File: config.mk
export PLATFORM = asap7
export DESIGN_NAME = decoder_scan_sequencer
export DESIGN_NICKNAME = d
export VERILOG_FILES = /design/src/rtl/decoder_scan_sequencer.sv
export SDC_FILE = /design/constraint.sdc
export NUM_CORES = 1
export LEC_CHECK = 0
export BUFFER_PORTS_ARGS = -buffer_cell BUFx4_ASAP7_75t_R
export CAP_MARGIN = 20
export CORE_MARGIN = 0.75
export CORE_UTILIZATION = 52
export CORNER = TC
export DETAILED_ROUTE_END_ITERATION = 10
export PLACE_DENSITY = 0.88
export SLEW_MARGIN = 30
export SYNTH_ARGS = -nofsm -noshare
export SYNTH_HDL_FRONTEND = slang
export SYNTH_SLANG_ARGS = --single-unit
File: constraint.sdc
# times in ps, capacitances in fF
create_clock -name clk -period 290 [get_ports clk]
set_input_delay 58 -clock clk [delete_from_list [all_inputs] [get_ports clk]]
set_output_delay 58 -clock clk [all_outputs]
set_load 1 [all_outputs]
File: src/rtl/decoder_scan_sequencer.sv
// decoder_scan_sequencer: steps a 4-to-16 decoder through its masked channels with break-before-make dwell timing
// Ports:
//   clk, rst_n            clock (rising edge) and synchronous active-low reset
//   start, stop           scan handshake; start is sampled in IDLE only, stop aborts any scan and beats start
//   continuous, dwell,    scan configuration, captured when a scan starts
//   mask                  (bit i of mask enables decoder output i; dwell = enable-high cycles minus 1)
//   sel, sel_en           decoder select and enable, registered
//   busy, done,           scan in progress / single-shot frame finished pulse /
//   frame_wrap            continuous frame restart pulse
module decoder_scan_sequencer #(
    parameter int DWELL_W = 8
) (
    input  logic               clk,
    input  logic               rst_n,
    input  logic               start,
    input  logic               stop,
    input  logic               continuous,
    input  logic [DWELL_W-1:0] dwell,
    input  logic [15:0]        mask,
    output logic [3:0]         sel,
    output logic               sel_en,
    output logic               busy,
    output logic               done,
    output logic               frame_wrap
);
    typedef enum logic [1:0] {IDLE, SEEK, DWELL} state_t;
    state_t state_q, state_d;
    logic [3:0] idx_q, idx_d, sel_q, sel_d;
    logic [DWELL_W-1:0] cnt_q, cnt_d, dwell_q, dwell_d;
    logic [15:0] mask_q, mask_d;
    logic cont_q, cont_d;
    logic sel_en_q, sel_en_d, busy_q, busy_d, done_q, done_d, wrap_q, wrap_d;
    logic eof, null_start;

    always_ff @(posedge clk) begin
        if (!rst_n) begin
            state_q  <= IDLE;
            idx_q    <= '0;
            cnt_q    <= '0;
            mask_q   <= '0;
            dwell_q  <= '0;
            cont_q   <= 1'b0;
            sel_q    <= '0;
            sel_en_q <= 1'b0;
            busy_q   <= 1'b0;
            done_q   <= 1'b0;
            wrap_q   <= 1'b0;
        end else begin
            state_q  <= state_d;
            idx_q    <= idx_d;
            cnt_q    <= cnt_d;
            mask_q   <= mask_d;
            dwell_q  <= dwell_d;
            cont_q   <= cont_d;
            sel_q    <= sel_d;
            sel_en_q <= sel_en_d;
            busy_q   <= busy_d;
            done_q   <= done_d;
            wrap_q   <= wrap_d;
        end
    end

    always_comb begin
        state_d    = state_q;
        idx_d      = idx_q;
        cnt_d      = cnt_q;
        mask_d     = mask_q;
        dwell_d    = dwell_q;
        cont_d     = cont_q;
        eof        = 1'b0;
        null_start = 1'b0;
        case (state_q)
            IDLE: if (start && !stop) begin
                mask_d     = mask;
                dwell_d    = dwell;
                cont_d     = continuous;
                idx_d      = '0;
                null_start = (mask == '0);
                state_d    = null_start ? IDLE : SEEK;
            end
            SEEK: if (mask_q[idx_q]) begin
                state_d = DWELL;
                cnt_d   = dwell_q;
            end else if (idx_q != 4'd15) begin
                idx_d = idx_q + 4'd1;
            end else begin
                eof = 1'b1;
            end
            DWELL: if (cnt_q != '0) begin
                cnt_d = cnt_q - 1'b1;
            end else if (idx_q != 4'd15) begin
                idx_d   = idx_q + 4'd1;
                state_d = SEEK;
            end else begin
                eof = 1'b1;
            end
            default: state_d = IDLE;
        endcase
        if (eof) begin
            idx_d   = '0;
            state_d = cont_q ? SEEK : IDLE;
        end
        // stop overrides every transition out of a running state, including end of frame
        if (state_q != IDLE && stop) begin
            state_d = IDLE;
            idx_d   = '0;
            cnt_d   = '0;
        end
    end

    // outputs are registered copies of what the next state implies; sel only moves while enable is low
    always_comb begin
        busy_d   = (state_d != IDLE);
        sel_en_d = (state_d == DWELL);
        sel_d    = (state_d == DWELL) ? idx_q : (state_d == IDLE) ? 4'd0 : sel_q;
        done_d   = null_start || (eof && !cont_q && !stop);
        wrap_d   = eof && cont_q && !stop;
    end

    assign sel        = sel_q;
    assign sel_en     = sel_en_q;
    assign busy       = busy_q;
    assign done       = done_q;
    assign frame_wrap = wrap_q;
endmodule

File: asap7_excerpts/config.mk
# Some lines of asap7/config.mk
# The design's config.mk overrides what is set with ?=.
export DONT_USE_CELLS          = *x1p*_ASAP7* *xp*_ASAP7*
export DONT_USE_CELLS          += SDF* ICG*
export MIN_ROUTING_LAYER       ?= M2
export MIN_CLK_ROUTING_LAYER   ?= M4
export MAX_ROUTING_LAYER       ?= M7
File: asap7_excerpts/tech.lef
# Some lines of asap7/lef/asap7_tech_1x_201209.lef
LAYER M2
  TYPE ROUTING ;
  DIRECTION HORIZONTAL ;
  WIDTH 0.018 ;
  PITCH 0.045 0.036 ;
END M2
LAYER M3
  TYPE ROUTING ;
  DIRECTION VERTICAL ;
  PITCH 0.036 ;
  WIDTH 0.018 ;
END M3
LAYER M4
  TYPE ROUTING ;
  DIRECTION HORIZONTAL ;
  PITCH 0.048 ;
  WIDTH 0.024 ;
END M4
LAYER M5
  TYPE ROUTING ;
  DIRECTION VERTICAL ;
  PITCH 0.048 ;
  WIDTH 0.024 ;
END M5
LAYER M6
  TYPE ROUTING ;
  DIRECTION HORIZONTAL ;
  PITCH 0.064 ;
  WIDTH 0.032 ;
END M6
LAYER M7
  TYPE ROUTING ;
  DIRECTION VERTICAL ;
  PITCH 0.064 ;
  WIDTH 0.032 ;
  TYPE ROUTING ;
  DIRECTION VERTICAL ;
END M7
# Some lines of asap7/lef/asap7sc7p5t_28_R_1x_220121a.lef
SITE asap7sc7p5t
  CLASS CORE ;
  SIZE 0.054 BY 0.270 ;
END asap7sc7p5t
File: asap7_excerpts/setRC.tcl
# Some lines of asap7/setRC.tcl
# kohm/um and fF/um, for estimates until the routed wires are extracted.
set_layer_rc -layer M2 -resistance 4.62311E-02 -capacitance 1.84542E-01
set_layer_rc -layer M3 -resistance 3.63251E-02 -capacitance 1.53955E-01
set_layer_rc -layer M4 -resistance 2.03083E-02 -capacitance 1.89434E-01
set_layer_rc -layer M5 -resistance 1.93005E-02 -capacitance 1.71593E-01
set_layer_rc -layer M6 -resistance 1.18619E-02 -capacitance 1.76146E-01
set_layer_rc -layer M7 -resistance 1.25311E-02 -capacitance 1.47030E-01
set_wire_rc -signal -resistance 3.23151E-02 -capacitance 1.73323E-01
set_wire_rc -clock -resistance 5.13971E-02 -capacitance 1.44549E-01
File: asap7_excerpts/cells.lib
/* Excerpt of the cell library that the flow read, with its values unchanged. Cells: for some kinds
   of gate, the type with the most instances after synthesis of the first run. It also covers part
   of the worst setup path after synthesis of the first run. Some of that path's arcs have their
   delay table, with only the index points near the path's slews and loads. Where several tables fit
   an arc's edges, the slowest sets its delay; tables that set no delay on this path are left out.
   Further tables are examples, with their first few index points only. All files have the units and
   conditions of the first. Other cells, attributes and tables are omitted. */
/* asap7/lib/NLDM/asap7sc7p5t_AO_RVT_TT_nldm_211120.lib.gz */
library (asap7sc7p5t_AO_RVT_TT_nldm_211120) {
  delay_model : table_lookup;
  capacitive_load_unit (1,ff);
  leakage_power_unit : "1pW";
  time_unit : "1ps";
  voltage_unit : "1V";
  nom_temperature : 25;
  nom_voltage : 0.7;
  operating_conditions (PVT_0P7V_25C) {
    process : 1;
    temperature : 25;
    voltage : 0.7;
  }
  lu_table_template (delay_template_7x7_x1) {
    variable_1 : input_net_transition;
    variable_2 : total_output_net_capacitance;
  }
  cell (AO32x1_ASAP7_75t_R) {
    area : 0.11664;
    pin (Y) {
      direction : output;
      function : "(A1 * A2 * A3) + (B1 * B2)";
      timing () {
        related_pin : "B1";
        timing_sense : positive_unate;
        timing_type : combinational;
        when : "(A1 * A2 * !A3 * B2)";
        cell_rise (delay_template_7x7_x1) {
          index_1 ("5, 10, 20");
          index_2 ("0.72, 1.44, 2.88");
          values ( \
            "22.8149, 26.7738, 33.4418", \
            "24.3975, 28.3548, 35.023", \
            "27.4928, 31.416, 38.1013" \
          );
        }
      }
    }
    pin (A1) {
      direction : input;
      capacitance : 0.502399;
    }
    pin (A2) {
      direction : input;
      capacitance : 0.416872;
    }
    pin (A3) {
      direction : input;
      capacitance : 0.465327;
    }
    pin (B1) {
      direction : input;
      capacitance : 0.443051;
    }
    pin (B2) {
      direction : input;
      capacitance : 0.401133;
    }
  }
}
/* asap7/lib/NLDM/asap7sc7p5t_INVBUF_RVT_TT_nldm_220122.lib.gz */
library (asap7sc7p5t_INVBUF_RVT_TT_nldm_211120) {
  lu_table_template (delay_template_7x7_x1) {
    variable_1 : input_net_transition;
    variable_2 : total_output_net_capacitance;
  }
  cell (BUFx6f_ASAP7_75t_R) {
    area : 0.1458;
    pin (Y) {
      direction : output;
      function : "A";
      timing () {
        related_pin : "A";
        timing_sense : positive_unate;
        timing_type : combinational;
        cell_fall (delay_template_7x7_x1) {
          index_1 ("20, 40");
          index_2 ("2.88, 5.76, 11.52, 23.04");
          values ( \
            "21.2604, 23.4789, 27.2467, 33.9522", \
            "27.2737, 29.6023, 33.501, 40.2615" \
          );
        }
      }
    }
    pin (A) {
      direction : input;
      capacitance : 1.20287;
    }
  }
  cell (INVx1_ASAP7_75t_R) {
    area : 0.04374;
    leakage_power () {
      value : 51.1588;
    }
    pin (Y) {
      direction : output;
      function : "!A";
    }
    pin (A) {
      direction : input;
      capacitance : 0.619928;
    }
  }
}
/* asap7/lib/NLDM/asap7sc7p5t_OA_RVT_TT_nldm_211120.lib.gz */
library (asap7sc7p5t_OA_RVT_TT_nldm_211120) {
  lu_table_template (delay_template_7x7_x1) {
    variable_1 : input_net_transition;
    variable_2 : total_output_net_capacitance;
  }
  cell (OA211x2_ASAP7_75t_R) {
    area : 0.11664;
    leakage_power () {
      value : 158.446;
    }
    pin (Y) {
      direction : output;
      function : "(A1 * B * C) + (A2 * B * C)";
    }
    pin (A1) {
      direction : input;
      capacitance : 0.488092;
    }
    pin (A2) {
      direction : input;
      capacitance : 0.516908;
    }
    pin (B) {
      direction : input;
      capacitance : 0.393812;
    }
    pin (C) {
      direction : input;
      capacitance : 0.404454;
    }
  }
  cell (OAI22x1_ASAP7_75t_R) {
    area : 0.1458;
    pin (Y) {
      direction : output;
      function : "(!A1 * !A2) + (!B1 * !B2)";
      timing () {
        related_pin : "A1";
        timing_sense : negative_unate;
        timing_type : combinational;
        when : "(!A2 * B1 * !B2)";
        cell_rise (delay_template_7x7_x1) {
          index_1 ("10, 20, 40");
          index_2 ("1.44, 2.88");
          values ( \
            "14.5339, 20.3517", \
            "17.0877, 22.938", \
            "21.009, 27.8282" \
          );
        }
      }
    }
    pin (A1) {
      direction : input;
      capacitance : 1.07027;
    }
    pin (A2) {
      direction : input;
      capacitance : 1.2082;
    }
    pin (B1) {
      direction : input;
      capacitance : 0.978748;
    }
    pin (B2) {
      direction : input;
      capacitance : 1.12179;
    }
  }
}
/* asap7/lib/NLDM/asap7sc7p5t_SEQ_RVT_TT_nldm_220123.lib */
library (asap7sc7p5t_SEQ_RVT_TT_nldm_220123) {
  lu_table_template (delay_template_7x7) {
    variable_1 : input_net_transition;
    variable_2 : total_output_net_capacitance;
  }
  power_lut_template (passive_power_template_7x1) {
    variable_1 : input_transition_time;
  }
  cell (DFFHQNx1_ASAP7_75t_R) {
    area : 0.2916;
    leakage_power () {
      value : 229.737;
    }
    pin (QN) {
      direction : output;
      function : "IQN";
      timing () {
        related_pin : "CLK";
        timing_sense : non_unate;
        timing_type : rising_edge;
        cell_fall (delay_template_7x7) {
          index_1 ("5, 10");
          index_2 ("1.44, 2.88, 5.76");
          values ( \
            "50.6291, 58.9449, 71.3712", \
            "52.3665, 60.6831, 73.1098" \
          );
        }
      }
    }
    pin (CLK) {
      direction : input;
      capacitance : 0.474736;
      internal_power () {
        when : "(!D * !QN)";
        fall_power (passive_power_template_7x1) {
          index_1 ("5, 10");
          values ( \
            "0.573837, 0.570405" \
          );
        }
      }
    }
    pin (D) {
      direction : input;
      capacitance : 0.558822;
    }
    ff (IQN,IQNN) {
      clocked_on : "CLK";
      next_state : "!D";
    }
  }
}
/* asap7/lib/NLDM/asap7sc7p5t_SIMPLE_RVT_TT_nldm_211120.lib.gz */
library (asap7sc7p5t_SIMPLE_RVT_TT_nldm_211120) {
  lu_table_template (delay_template_7x7_x1) {
    variable_1 : input_net_transition;
    variable_2 : total_output_net_capacitance;
  }
  cell (AND2x2_ASAP7_75t_R) {
    area : 0.08748;
    pin (Y) {
      direction : output;
      function : "(A * B)";
      timing () {
        related_pin : "B";
        timing_sense : positive_unate;
        timing_type : combinational;
        cell_fall (delay_template_7x7_x1) {
          index_1 ("10, 20");
          index_2 ("1.44, 2.88, 5.76");
          values ( \
            "20.6979, 23.8095, 29.1045", \
            "24.3725, 27.4639, 32.7735" \
          );
        }
      }
    }
    pin (A) {
      direction : input;
      capacitance : 0.483326;
    }
    pin (B) {
      direction : input;
      capacitance : 0.526322;
    }
  }
  cell (NAND2x1_ASAP7_75t_R) {
    area : 0.08748;
    leakage_power () {
      value : 91.2355;
    }
    pin (Y) {
      direction : output;
      function : "(!A) + (!B)";
    }
    pin (A) {
      direction : input;
      capacitance : 0.990183;
    }
    pin (B) {
      direction : input;
      capacitance : 0.990331;
    }
  }
}
# The excerpt's cells in the synthesized netlist of the first run
[synth_cell_usage]
columns = ["cell_type", "count", "total_area_um2"]
rows = [
  ["DFFHQNx1", 46, 13.414],
  ["NAND2x1", 36, 3.149],
  ["OA211x2", 29, 3.383],
  ["INVx1", 22, 0.962],
  ["AND2x2", 13, 1.137],
  ["OAI22x1", 5, 0.729],
  ["AO32x1", 4, 0.467],
  ["BUFx6f", 3, 0.437],
  ["other types (29)", 103, 10.950],
  ["total", 261, 34.628],
]

# Cell delays on the worst setup path before layout of the first run
# OpenSTA, ideal clock, no wires.
[synth_path_start]
kind = "register -> register"
launch_clock_arrival_ps = 0.0
[synth_arcs]
columns = ["cell_type", "pins", "edges", "input_transition_ps", "fanout", "load_cap_fF", "arc_delay_ps", "t_out_ps"]
rows = [
  ["DFFHQNx1", "CLK to QN", "rise to fall", 0.0, 3, 2.35, 54.1, 54.1],
  ["BUFx6f", "A to Y", "fall to fall", 31.3, 10, 6.60, 27.5, 81.6],
  ["AND2x2", "B to Y", "fall to fall", 12.8, 1, 0.57, 19.9, 101.5],
  ["AO21x1", "B to Y", "fall to fall", 7.5, 1, 1.07, 22.9, 124.4],
  ["OAI22x1", "A1 to Y", "fall to rise", 12.7, 2, 2.18, 18.2, 142.6],
  ["OA31x2", "A1 to Y", "rise to rise", 31.2, 4, 3.02, 40.2, 182.8],
  ["AO21x2", "A2 to Y", "rise to rise", 20.4, 6, 3.16, 29.3, 212.1],
  ["AO21x1", "A1 to Y", "rise to rise", 19.3, 1, 1.20, 22.1, 234.2],
  ["BUFx6f", "A to Y", "rise to rise", 15.1, 6, 2.82, 18.1, 252.3],
  ["AO32x1", "B1 to Y", "rise to rise", 8.7, 1, 0.56, 23.1, 275.4],
]
[synth_capture]
arrival_time_ps = 275.4
required_ps = 269.6
slack_ps = -5.8

==> results of run 1 <==
area by class of cell:
| type | instances | area, um^2 | area share |
|---|---|---|---|
| Sequential cell | 46 | 13.4 | 0.311 |
| Tap cell | 60 | 1.75 | 0.0405 |
| Clock buffer | 7 | 0.510 | 0.0118 |
| Timing Repair Buffer | 77 | 7.61 | 0.176 |
| Multi-Input combinational cell | 174 | 18.7 | 0.433 |
| Inverter | 24 | 1.17 | 0.0270 |
cells in the final DEF (no fill, tap or decap):
cell / instances
NOR3x1_ASAP7_75t_R: 3
INVx2_ASAP7_75t_R: 1
OAI21x1_ASAP7_75t_R: 1
BUFx3_ASAP7_75t_R: 35
AO21x2_ASAP7_75t_R: 2
OR3x2_ASAP7_75t_R: 1
AOI21x1_ASAP7_75t_R: 8
AND2x2_ASAP7_75t_R: 8
OAI22x1_ASAP7_75t_R: 5
OA33x2_ASAP7_75t_R: 1
AO32x1_ASAP7_75t_R: 4
OR5x1_ASAP7_75t_R: 3
BUFx2_ASAP7_75t_R: 7
NOR2x1_ASAP7_75t_R: 6
OA21x2_ASAP7_75t_R: 12
BUFx4_ASAP7_75t_R: 36
OR2x2_ASAP7_75t_R: 3
OA211x2_ASAP7_75t_R: 29
DFFHQNx1_ASAP7_75t_R: 46
OR2x4_ASAP7_75t_R: 2
AND4x1_ASAP7_75t_R: 2
AO22x1_ASAP7_75t_R: 1
OR4x1_ASAP7_75t_R: 3
INVx8_ASAP7_75t_R: 1
NAND3x2_ASAP7_75t_R: 1
NAND2x1_ASAP7_75t_R: 36
OR3x1_ASAP7_75t_R: 5
AOI211x1_ASAP7_75t_R: 1
INVx1_ASAP7_75t_R: 22
AO21x1_ASAP7_75t_R: 16
OA31x2_ASAP7_75t_R: 2
XOR2x2_ASAP7_75t_R: 1
OR4x2_ASAP7_75t_R: 1
AND5x1_ASAP7_75t_R: 3
AND3x1_ASAP7_75t_R: 7
AND3x4_ASAP7_75t_R: 1
BUFx6f_ASAP7_75t_R: 6
AND2x4_ASAP7_75t_R: 6
how the worst min path moves through the flow:
stage                     startpoint  depth (start not counted)          to  slack [ps]
final                     continuous                          2      cont_q          36
after global routing        dwell[3]                          2  dwell_q[3]          32
after CTS                       stop                          3  frame_wrap          35
after detailed placement      sel[3]                          2      sel[3]          64
after global placement        sel[2]                          2      sel[2]          63
after floorplan               sel[0]                          2      sel[0]          66
metrics by stage:
step | hold slack [ps] | instance area (um^2)
floorplan | 65.9 | 34.7
global placement | 63.3 | 41.7
detailed placement | 64.2 | 41.7
CTS | 34.9 | 42.5
global route | 32.1 | 43.2
finish | 35.7 | 43.2
layer usage:
metal / share of wire / vias up / GRT usage
M1: - / 1052 / -
M2: 0.40 / 1359 / 0.197
M3: 0.49 / 131 / 0.172
M4: 0.071 / 26 / 0.0222
M5: 0.034 / 0 / 0.0280
M6: 0 / 0 / 0
M7: 0 / - / 0
timing repair:
item,CTS,global route
hold buffers,0,0
pin swaps,0,7
setup endpoints to repair,8,16
gates resized for setup,2,3
setup buffers,2,5
flip-flops by register name (all words and copies together), names as in the netlist:
register    count
busy            1
cnt_q           8
cont_q          1
state_q         1
idx_q           4
done            1
sel             4
mask_q         16
dwell_q         8
frame_wrap      1
sel_en          1
worst reg2reg max path: cells and delay by family (launching register included):
family	cells	stage delay [ps]
AOI/OAI and AO/OA	5	145
and+or+nand+nor	2	50
DFF	1	64
buffers and inverters	1	27
report_power, final:
part           leakage (uW)  total [uW]  internal [uW]  switching [uW]
combinational        0.0331         422            229             192
clock              0.000477        80.8           24.5            56.4
sequential           0.0102         276            249            27.5
total                0.0439         779            502             276
kinds of logic after synthesis:
family	synth area share
AND/OR/NAND/NOR	0.257
AO/OA/AOI/OAI	0.269
flip-flops	0.387
buffers and inverters	0.0813
XOR/XNOR	0.00463
==> impl.org, run 1 <==
** Global routing
- Congestion Overflow GR :: 0
- The first global-routing pass estimated 1030 um of wire.
- In the global route stage, overall resource usage came out at 0.0862.
- Pin count of the biggest net entering global routing :: 32
- The number of global-route vias before repair came to 2423.

** Route
- After detailed routing, the average wire length per cell comes to 1.60 um.
- Number of vias in the routed layout :: 2568
- DR iter-0 viols :: 34
- In the final routing, the length of wire on M2 measures 247 um.
- In the routed design, unresolved DRC markers number 0.
- Wires add up to 620 um.
- The first detailed-routing pass took 4 iterations.
- Detailed routing placed a total of 44 um of wire on M4.
- Antenna Violating Nets Remaining :: 0
- Wire length on M3 :: 306 um
- Dividing the detail-routed via count by the number of cells gives ~6.6.

** Synth
- Post-synth net total :: between 200 and 300
- Post-synth top area cell :: DFFHQNx1_ASAP7_75t_R
- Total number of yosys warnings :: 1
- Cell with the most instances after synthesis :: DFFHQNx1_ASAP7_75t_R
- In this run the cell area of the synthesized design comes to 34.6 um^2.
- Syn_area_per_cell :: 0.133 um^2
- Ys flop type :: DFFHQNx1_ASAP7_75t_R
- Gate count after technology mapping :: 261
- Synth top cells by count :: DFFHQNx1_ASAP7_75t_R, NAND2x1_ASAP7_75t_R, OA211x2_ASAP7_75t_R
- Of all flip-flops after synthesis, the portion carrying an async set or reset was 0.
- Sequential-to-total area share from yosys stat :: 0.387
- Of the post-synthesis cell area, the dominant cell type holds 0.387.
- #FFs+latches synth :: 46
- Dominant cells by area after synthesis :: DFFHQNx1_ASAP7_75t_R, OA211x2_ASAP7_75t_R, NAND2x1_ASAP7_75t_R
- After synthesis, the netlist uses 37 different library cells.

** Critical path
- Startpoint-to-endpoint class of the critical path :: register to register
- Type of element capturing the critical path :: register
- The worst register-to-register path begins at idx_q[1].
- For this design, the slowest cell found on the critical path is DFFHQNx1_ASAP7_75t_R.
- Cell repeated most along the worst path :: AO21x2_ASAP7_75t_R
- Worst EP arrival :: 339 ps
- Following the worst setup path forward leads to its endpoint at busy.
- The critical path goes through BUFx6f -> AND2x2 -> AO21x1 -> OAI22x1 -> OA31x2 -> AO21x2 -> AO21x2 -> OR2x4.
- The largest single stage delay on the critical path is between 60 and 70 ps.
- R2R setup slack :: -5 ps
- Counting cells, the worst reg-to-reg path comes to 8.
- Tracing the worst setup path back leads to its startpoint at idx_q[1].
- Endpoint of the lowest-slack register-to-register path :: busy
- In this design, the largest share of critical-path delay is due to compound AO/OA/AOI/OAI gates.
- Launching element type of the critical path :: register
- Path length in cells of the critical path :: 8
- At the worst endpoint, the required time is around 330 ps.
- Largest fanout of any net on the critical path :: 6
- Combined buffer and inverter count along the critical path :: 1

** Die
- Io pins :: 37
- Core Region :: 66.0 um^2
- The initial utilization of the core area, before any placement, comes to 0.524.
- Row cnt :: 30
- DIE HEIGHT :: 9.66 um
- The die is between 9 and 10 um wide.
- The die covers 93.3 um^2.

** Power
- Post-route total power :: 779 uW
- Static power due to leakage :: 0.0439 uW
- Maximum vdd ir drop :: 4.87 mV
- Power per Cell Area :: 18000 mW/mm^2

** Placed design
- Input and output buffers added on the ports amount to 36.
- Timing analysis after detailed placement gives a worst setup slack of -12.7 ps.
- Cell total after placement :: 374
- Final HPWL DP :: ~470 um
- At the end of routability-driven placement, the weighted congestion stood at 0.530.

** STA
- Setup violations remaining at the end of the flow were counted as 9.
- Final critical-path share of the clock period :: 1.02
- Summed over all failing endpoints, the final setup total negative slack is -31.3 ps.
- Final WS setup :: -5.23 ps
- Subtracting the final worst setup slack from the clock period gives between 200 and 300 ps.
- Unrepaired setup endpoints after global routing :: true
- Max-Slew Margin vs Limit :: 0.768
- Fin. max-slew vios :: 0
- Across the routed clock network, the largest skew measured is 5.41 ps.
- Fin. Hold Viols :: 0
- Transition time at the pin with the least slew margin :: roughly 74 ps
- Based on the critical path, the design can be clocked at up to 3390 MHz.

** Clock tree
- TritonCTS clock tree :: built
- Number of buffers on the longest clock path :: 2
- Number of buffers inserted during clock tree synthesis :: 5
- In this run the number of H-tree levels came out at 2.
- Clock edge transition at the registers on the reported setup and hold paths :: 39 ps
- Counting every sink on the clock net gives 46.
- At the later pin of the worst-skew pair, clock insertion delay measures ~55 ps.
- Clock root buffer master :: BUFx2_ASAP7_75t_R

** Cells and area
- Post-layout utilization of the core :: 0.653
- Of the cells placed in the final design, the portion with a size suffix greater than 1 is 0.476.
- For this run, the number of standard cells in the final layout without fillers is a little under 400.
- At the end of the flow, the number of nets in the layout was ~360.
- Antenna diodes :: 0
- Layout fillers :: 338
- Area grow syn2layout :: 24.6%

** Flow run
- Max-Cap Viols :: 0

** Run status
- Violated checks :: setup timing
- Run status :: complete, but fails checks

** Min path
- The worst hold path belongs to the class input pin to register.
Note: power is estimated with default switching activity, not from simulation.
==> run 2: changes to the inputs <==
==> constraint.sdc (replaced) <==
# times in ps, capacitances in fF
create_clock -name clk -period 290 [get_ports clk]
set_input_delay 29 -clock clk [delete_from_list [all_inputs] [get_ports clk]]
set_output_delay 29 -clock clk [all_outputs]
set_load 1 [all_outputs]
==> run 2 against run 1 <==
  * The run still ends with setup timing unresolved
  * Final cell count is 1.8% lower
  * Utilization decreased by 0.33 points
  * Clock-buffer cell count unchanged
  * Maximum frequency decreased by 1.5%
  * Sequential power is 2% lower
  * Die area unchanged
==> impl.org, run 2 (synthesis results as in run 1) <==
** Clock tree
- Clock tree synthesis selected as its root buffer the cell BUFx2_ASAP7_75t_R.
- Counting every sink on the clock net gives 46.
- Clock edge transition at the registers on the reported setup and hold paths :: 41 ps
- The later pin in the worst-skew pair is clocked with a latency of 56 ps.
- The clock tree synthesis step divided the H-tree into 2 levels.
- CTS Hold Buffers Added :: 0
- The clock passes through at most 2 buffers.
- Counting the buffers created by CTS gives 5.
- TritonCTS clock tree :: built

** STA
- The final hold violation count came to 0.
- Fin. max-slew vios :: 0
- Timing-limited maximum frequency :: 3340 MHz
- Skew final :: 5.82 ps
- Setup repair after global routing could not meet its margin everywhere.
- Max-Slew Margin vs Limit :: 0.669
- On the final layout, the worst hold slack is 4.81 ps.
- For the finished layout, the period the worst path requires is 300 ps.
- Setup slack on the critical path of the routed design comes to -9.82 ps.
- Transition time at the pin with the least slew margin :: 106 ps
- For the final routed database, the setup TNS stands at -62.8 ps.
- Dividing the final minimum period by the clock period gives 1.03.
- Setup-violating endpoint count in the final report :: 11

** Min path
- Counting instances, the worst hold path has a depth of 3.
- Worst hold endpoint :: frame_wrap
- Beginning of the worst hold path :: stop
- Worst min path class :: input pin to register

** Route
- For this run, design rule violations remaining after detail routing come to 0.
- After detailed routing, the average wire length per cell comes to between 1.5 and 2 um.
- M2 wire length :: 247 um
- Wire length on M3 :: 295 um
- Detailed-route wire length :: 616 um
- DR iter-0 viols :: 38
- In the detailed route, the total length drawn on M4 is 52 um.
- Number of vias in the routed layout :: 2596
- Count of TritonRoute iterations in the first routing pass :: 3
- In this run the remaining antenna-violating nets after routing total 0.
- Detailed-route vias per instance :: between 6 and 7

** Critical path
- Worst path cell trace :: BUFx3 -> AND2x2 -> AO21x1 -> OAI22x1 -> OA31x2 -> AO21x2 -> AO21x2 -> AO32x1
- Startpoint-to-endpoint class of the critical path :: register to register
- Worst EP arrival :: 342 ps
- Launching element type of the critical path :: register
- STA puts the critical path data required time at 332 ps.
- Largest fanout of any net on the critical path :: 6
- Type of element capturing the critical path :: register
- Endpoint of the lowest-slack register-to-register path :: sel[0]
- The kind of cell with the highest combined delay along the critical path is compound AO/OA/AOI/OAI gates.
- Worst setup startpoint :: idx_q[1]
- The worst register-to-register path begins at idx_q[1].
- The slowest stage of the critical path belongs to the cell DFFHQNx1_ASAP7_75t_R.
- The number of buffers and inverters on the critical path is 1.
- Counting cells, the worst reg-to-reg path comes to 8.
- Crit-path max cell delay :: 66 ps
- The setup check on the worst reg-to-reg path leaves a slack of -10 ps.
- Cell repeated most along the worst path :: AO21x2_ASAP7_75t_R

** Cells and area
- Largest registers ranked by flip-flop count :: mask_q (16), cnt_q (8), dwell_q (8)
- Leaving out fill and tap cells, the most frequent cell in the layout is DFFHQNx1_ASAP7_75t_R.
- Antenna diodes :: 0
- Once layout is complete, the utilization of the core stands at 0.650.
- Area grow syn2layout :: 24.0%
- In the layout the commonest cells are DFFHQNx1_ASAP7_75t_R, BUFx4_ASAP7_75t_R, NAND2x1_ASAP7_75t_R.
- Finished layout cell area :: 42.9 um^2
- Biggest register :: mask_q
- The register with the most flip-flops in the layout has 16 of them.
- In the final layout, the share of cells above drive strength 1 is 0.474.
- For this run, the post-layout net count is roughly 350.

** Die
- Io pins :: 37
- Row generation in the floorplan step produced 30 rows.
- Core Region :: 66.0 um^2
- Initial standard-cell utilization of the core :: 0.524
- DIE AREA :: 93.3 um^2
- DIE HEIGHT :: approximately 9.7 um
- Die X :: 9.66 um

** Placed design
- Count of input and output buffers :: 36
- The wire-length estimate of the detail-placed layout is 459 um.
- Routability congestion estimate from global placement :: 0.552
- After detailed placement, the total cell area comes to 41.4 um^2.
- Prior to clock tree synthesis, the placed netlist has a worst setup slack of -12.9 ps.

** Flow run
- Across the run, the number of max-cap violations was 0.

** Global routing
- Total Routing Usage GR :: 0.0871
- Pin count of the biggest net entering global routing :: 56
- Congestion Overflow GR :: 0
- First-pass GRT wire length :: 1040 um
- The number of global-route vias before repair came to 2413.

** Power
- Static power due to leakage :: 0.0429 uW
- Maximum vdd ir drop :: 4.92 mV
- Power per Cell Area :: 18300 mW/mm^2

** Run status
- Violated checks :: setup timing
- The flow ran to the end, but the final reports show violations.
[run 2: changes by cell type in the layout (fill, tap and decap cells not counted), sizes merged]
cell	previous run	this run
BUF	84	75
INV	24	25
NOR3	3	4
[run 2: per-stage QoR]
stage          power (uW)  std cells
6_report              785        381
5_1_grt               810        381
4_1_cts               775        381
3_5_place_dp          673        370
3_3_place_gp          668        370
2_1_floorplan         586        261
[run 2: final cells by class]
type                       count  area, um^2
clock buffer                   7       0.510
timing repair buffer          68        7.00
multi-input combinational    175        19.0
clock inverter                 1      0.0729
tap                           60        1.75
fill                         316        23.1
inverter                      24        1.17
sequential                    46        13.4
[run 2: how the worst max path moves through the flow]
| stage | slack (ps) | to | cells after the start |
|---|---|---|---|
| 2_1_floorplan | -3 | busy | 9 |
| 3_3_place_gp | -8 | sel[1] | 8 |
| 3_5_place_dp | -13 | sel[2] | 8 |
| 4_1_cts | -10 | sel[0] | 8 |
| 5_1_grt | -19 | sel[0] | 8 |
| 6_report | -10 | sel[0] | 8 |
[run 2: worst reg2reg max path: stages, from the launching register on]
cell and delay, ps:
DFFHQNx1_ASAP7_75t_R 66, BUFx3_ASAP7_75t_R 28, AND2x2_ASAP7_75t_R 20, AO21x1_ASAP7_75t_R 24, OAI22x1_ASAP7_75t_R 21, OA31x2_ASAP7_75t_R 40
AO21x2_ASAP7_75t_R 30, AO21x2_ASAP7_75t_R 29, AO32x1_ASAP7_75t_R 29
[run 2: layer usage]
metal,vias up,global-route usage,share of wire
M6,0,0,0
M5,0,0.0299,0.032
M7,-,0,0
M4,23,0.0222,0.084
M3,153,0.167,0.48
M1,1037,-,-
M2,1383,0.205,0.40
[run 2: what timing repair did]
item | 4_1_cts | 5_1_grt
cloned | 1 | 0
pin swaps | 3 | 13
resized for setup | 4 | 4
endpoints found under the setup margin | 13 | 18
setup buffers | 2 | 0
[run 2: report_power, final]
group | internal, uW | switching, uW | leakage [uW] | total, uW
Clock | 25.8 | 57.7 | 0.000554 | 83.4
Sequential | 249 | 22.6 | 0.0102 | 271
Combinational | 225 | 205 | 0.0321 | 430
==> run 3: changes to the inputs <==
Settings changed: CORE_ASPECT_RATIO set to 0.75, GPL_TIMING_DRIVEN set to 0.
==> run 3 against run 2 <==
  * The run still ends with setup timing unresolved
  * Design area is 2.3% higher
  * Worst setup slack worse by 2.9 ps
  * Power up 1.5%
  * Combinational power decreased by 7.2%
  * Sequential share of layout area fell by 0.67 points
  * Wire length rose by 9.9%
  * Clock power grew 50%
  * Final cell count grew 2.1%
  * Clock-buffer cell count is 1 lower
==> impl.org, run 3 (synthesis results as in run 1) <==
** Route
- Detailed-route wire length per cell :: 1.74 um
- Before antenna repair, the detailed router went through 3 iterations.
- In the final routing, the length of wire on M2 measures 272 um.
- Detailed routing placed a total of 310 um of wire on M3.
- The detailed router finished its first iteration with 62 violations.
- Detailed-route wire length :: 677 um
- After detailed routing, the number of vias per cell comes to 6.86.
- DR WL M4 :: 78 um
- DRC Markers :: 0
- Antenna Violating Nets Remaining :: 0
- Number of vias in the routed layout :: between 2000 and 3000

** Critical path
- Endpoint of the lowest-slack register-to-register path :: sel[0]
- STA classifies the critical path startpoint as a register.
- Of all nets on the critical path, the largest fanout is 8.
- Worst setup startpoint :: idx_q[1]
- R2R setup slack :: -13 ps
- Startpoint-to-endpoint class of the critical path :: register to register
- The startpoint identified for the worst register-to-register timing path is idx_q[1].
- At the worst endpoint, the arrival time is ~350 ps.
- The worst setup path is captured at a register.
- Critical Path Sink :: sel[0]
- Reg2reg path depth :: 8
- STA puts the critical path data required time at 336 ps.

** Power
- VDD sags by at most 4.90 mV.
- Sequential share of power :: 0.342
- In this run the power spent charging and discharging nets is between 200 and 300 uW.
- For this design the static power due to leakage is 0.0438 uW.
- Share of total power consumed by net switching :: 0.363
- Post-route total power :: 797 uW
- Internal power comes to 508 uW.
- Part of the power in combinational logic :: 0.501
- Of the total power, the clock network draws 0.157.
- In this run the power density over the cells is 18100 mW/mm^2.

** Die
- Row cnt :: 25
- Io pins :: 37
- Die X :: 10.9 um
- DIE AREA :: between 90 and 100 um^2
- The region available for standard cell placement spans 63.4 um^2.
- Initial standard-cell utilization of the core :: 0.546
- DIE HEIGHT :: ~8.6 um

** STA
- Skew final :: 6.79 ps
- Final critical-path share of the clock period :: 1.04
- Shortest clock period the worst path allows after layout :: between 300 and 400 ps
- Setup-violating endpoint count in the final report :: 18
- The final hold violation count came to 0.
- Unrepaired setup endpoints after global routing :: true
- The count of pins over their slew limit was 0.
- For the pin with the worst max-slew slack, the measured transition is about 60 ps.
- Final WS setup :: -12.7 ps
- For this run, the top clock speed supported by timing is 3300 MHz.
- Measured against its own limit, the worst slew margin works out to 0.812.

** Placed design
- Cell Area, Placed :: 39.8 um^2
- The HPWL after detailed placement is about 480 um.
- At the end of routability-driven placement, the weighted congestion stood at 0.555.
- The number of placed instances, taps included, is roughly 350.
- Count of input and output buffers :: 36

** Global routing
- Pin count of the biggest net entering global routing :: 17
- M2 usage in global routing :: 0.226
- Across every metal layer, demand over resource in global routing totals 0.0893.
- M3 capacity usage during global routing :: 0.160
- Congestion Overflow GR :: 0
- Via count of the first global-routing pass :: about 2500
- Global routing's busiest layer :: M2
- GR Util M4 :: 0.0259
- First-pass GRT wire length :: 1100 um

** Cells and area
- Largest registers ranked by flip-flop count :: mask_q (16), cnt_q (8), dwell_q (8)
- The net count of the finished layout is roughly 370.
- Most frequent cells in the layout :: DFFHQNx1_ASAP7_75t_R, BUFx4_ASAP7_75t_R, BUFx2_ASAP7_75t_R, NAND2x1_ASAP7_75t_R, OA211x2_ASAP7_75t_R
- Leaving out fill and tap cells, the most frequent cell in the layout is DFFHQNx1_ASAP7_75t_R.
- More flip-flops sit in one register than any other, and that register is mask_q.
- Number of non-filler instances in the completed layout :: between 300 and 400
- Antenna diodes :: 0
- The register with the most flip-flops in the layout has 16 of them.
- Compared with the post-synthesis result, the final layout area differs by 26.9%.
- Finished layout cell area :: 43.9 um^2
- Share of layout cells above drive strength 1 :: 0.501

** Clock tree
- Number of buffers inserted during clock tree synthesis :: 5
- TritonCTS clock tree :: built
- The H-tree was split into 2 levels.
- Skew-Pair Late Insertion Delay :: slightly below 60 ps
- Sink count of the clock tree :: 46
- Clock root buffer master :: BUFx2_ASAP7_75t_R
- Clock edge transition at the registers on the reported setup and hold paths :: 47 ps
- Number of buffers on the longest clock path :: 2

** Run status
- Violated checks :: setup timing
- The flow ran to the end, but the final reports show violations.

** Flow run
- The tool flagged a number of max-cap violations equal to 0.

** Min path
- Worst min path class :: input pin to register
run 3: cell count changes in the layout (fill, tap and decap cells not counted), sizes merged:
cell  previous run  this run
INV             25        26
BUF             75        93
NOR3             4         3
run 3: layout make-up:
type	count	area, um^2
fillers	288	19.5
multi-input cells	174	18.8
flip-flops and latches	46	13.4
repair buffers	71	6.55
plain buffers	16	1.53
well taps	50	1.46
inverters	24	1.17
clock buffers	6	0.802
clock inverters	2	0.219
run 3: per-layer routing:
layer  vias up  part of all wire
M5           0             0.025
M6           0                 0
M3         180              0.46
M4          25              0.12
M7           -                 0
M2        1392              0.40
M1        1073                 -
run 3: timing repair:
item / CTS / global route
hold buffers: 1 / 20
resized for setup: 10 / 4
hold endpoints to repair: 2 / 20
setup endpoints to repair: 19 / 36
setup buffers: 11 / 2
pin swaps: 12 / 9
cloned: 1 / 0
run 3: worst max-delay path, stage by stage, from the launching register on:
cell and delay (ps):
DFFHQNx1_ASAP7_75t_R 69, BUFx6f_ASAP7_75t_R 29, AND2x2_ASAP7_75t_R 21, AO21x1_ASAP7_75t_R 23
OAI22x1_ASAP7_75t_R 21, OA31x2_ASAP7_75t_R 40, AO21x2_ASAP7_75t_R 30, AO21x2_ASAP7_75t_R 30
AO32x1_ASAP7_75t_R 26
run 3: power groups by stage:
| stage | registers, uW | clock network (uW) | logic, uW |
|---|---|---|---|
| floorplan | 283 | 0 | 304 |
| global placement | 285 | 0 | 348 |
| detailed placement | 286 | 0 | 351 |
| CTS | 273 | 124 | 383 |
| global route | 275 | 130 | 417 |
| finish | 273 | 125 | 399 |
run 3: metrics by stage:
stage,hold WS [ps],setup TNS [ps],worst slack [ps],util
after floorplan,38.5,-14.5,-3.21,-
after global placement,63.8,-199,-17.1,0.628
after detailed placement,64.5,-231,-19.3,0.628
after CTS,0.888,-172,-16.2,0.665
after global routing,0.419,-321,-22.6,0.693
final,3.17,-171,-12.7,0.693
run 3: how the worst min path moves through the flow:
stage | to | depth (start not counted) | startpoint
after global routing | mask_q[2] | 2 | mask[2]
after global placement | sel[1] | 2 | sel[1]
after detailed placement | sel[1] | 2 | sel[1]
final | mask_q[4] | 2 | mask[4]
after floorplan | done | 2 | rst_n
after CTS | dwell_q[0] | 2 | dwell[0]
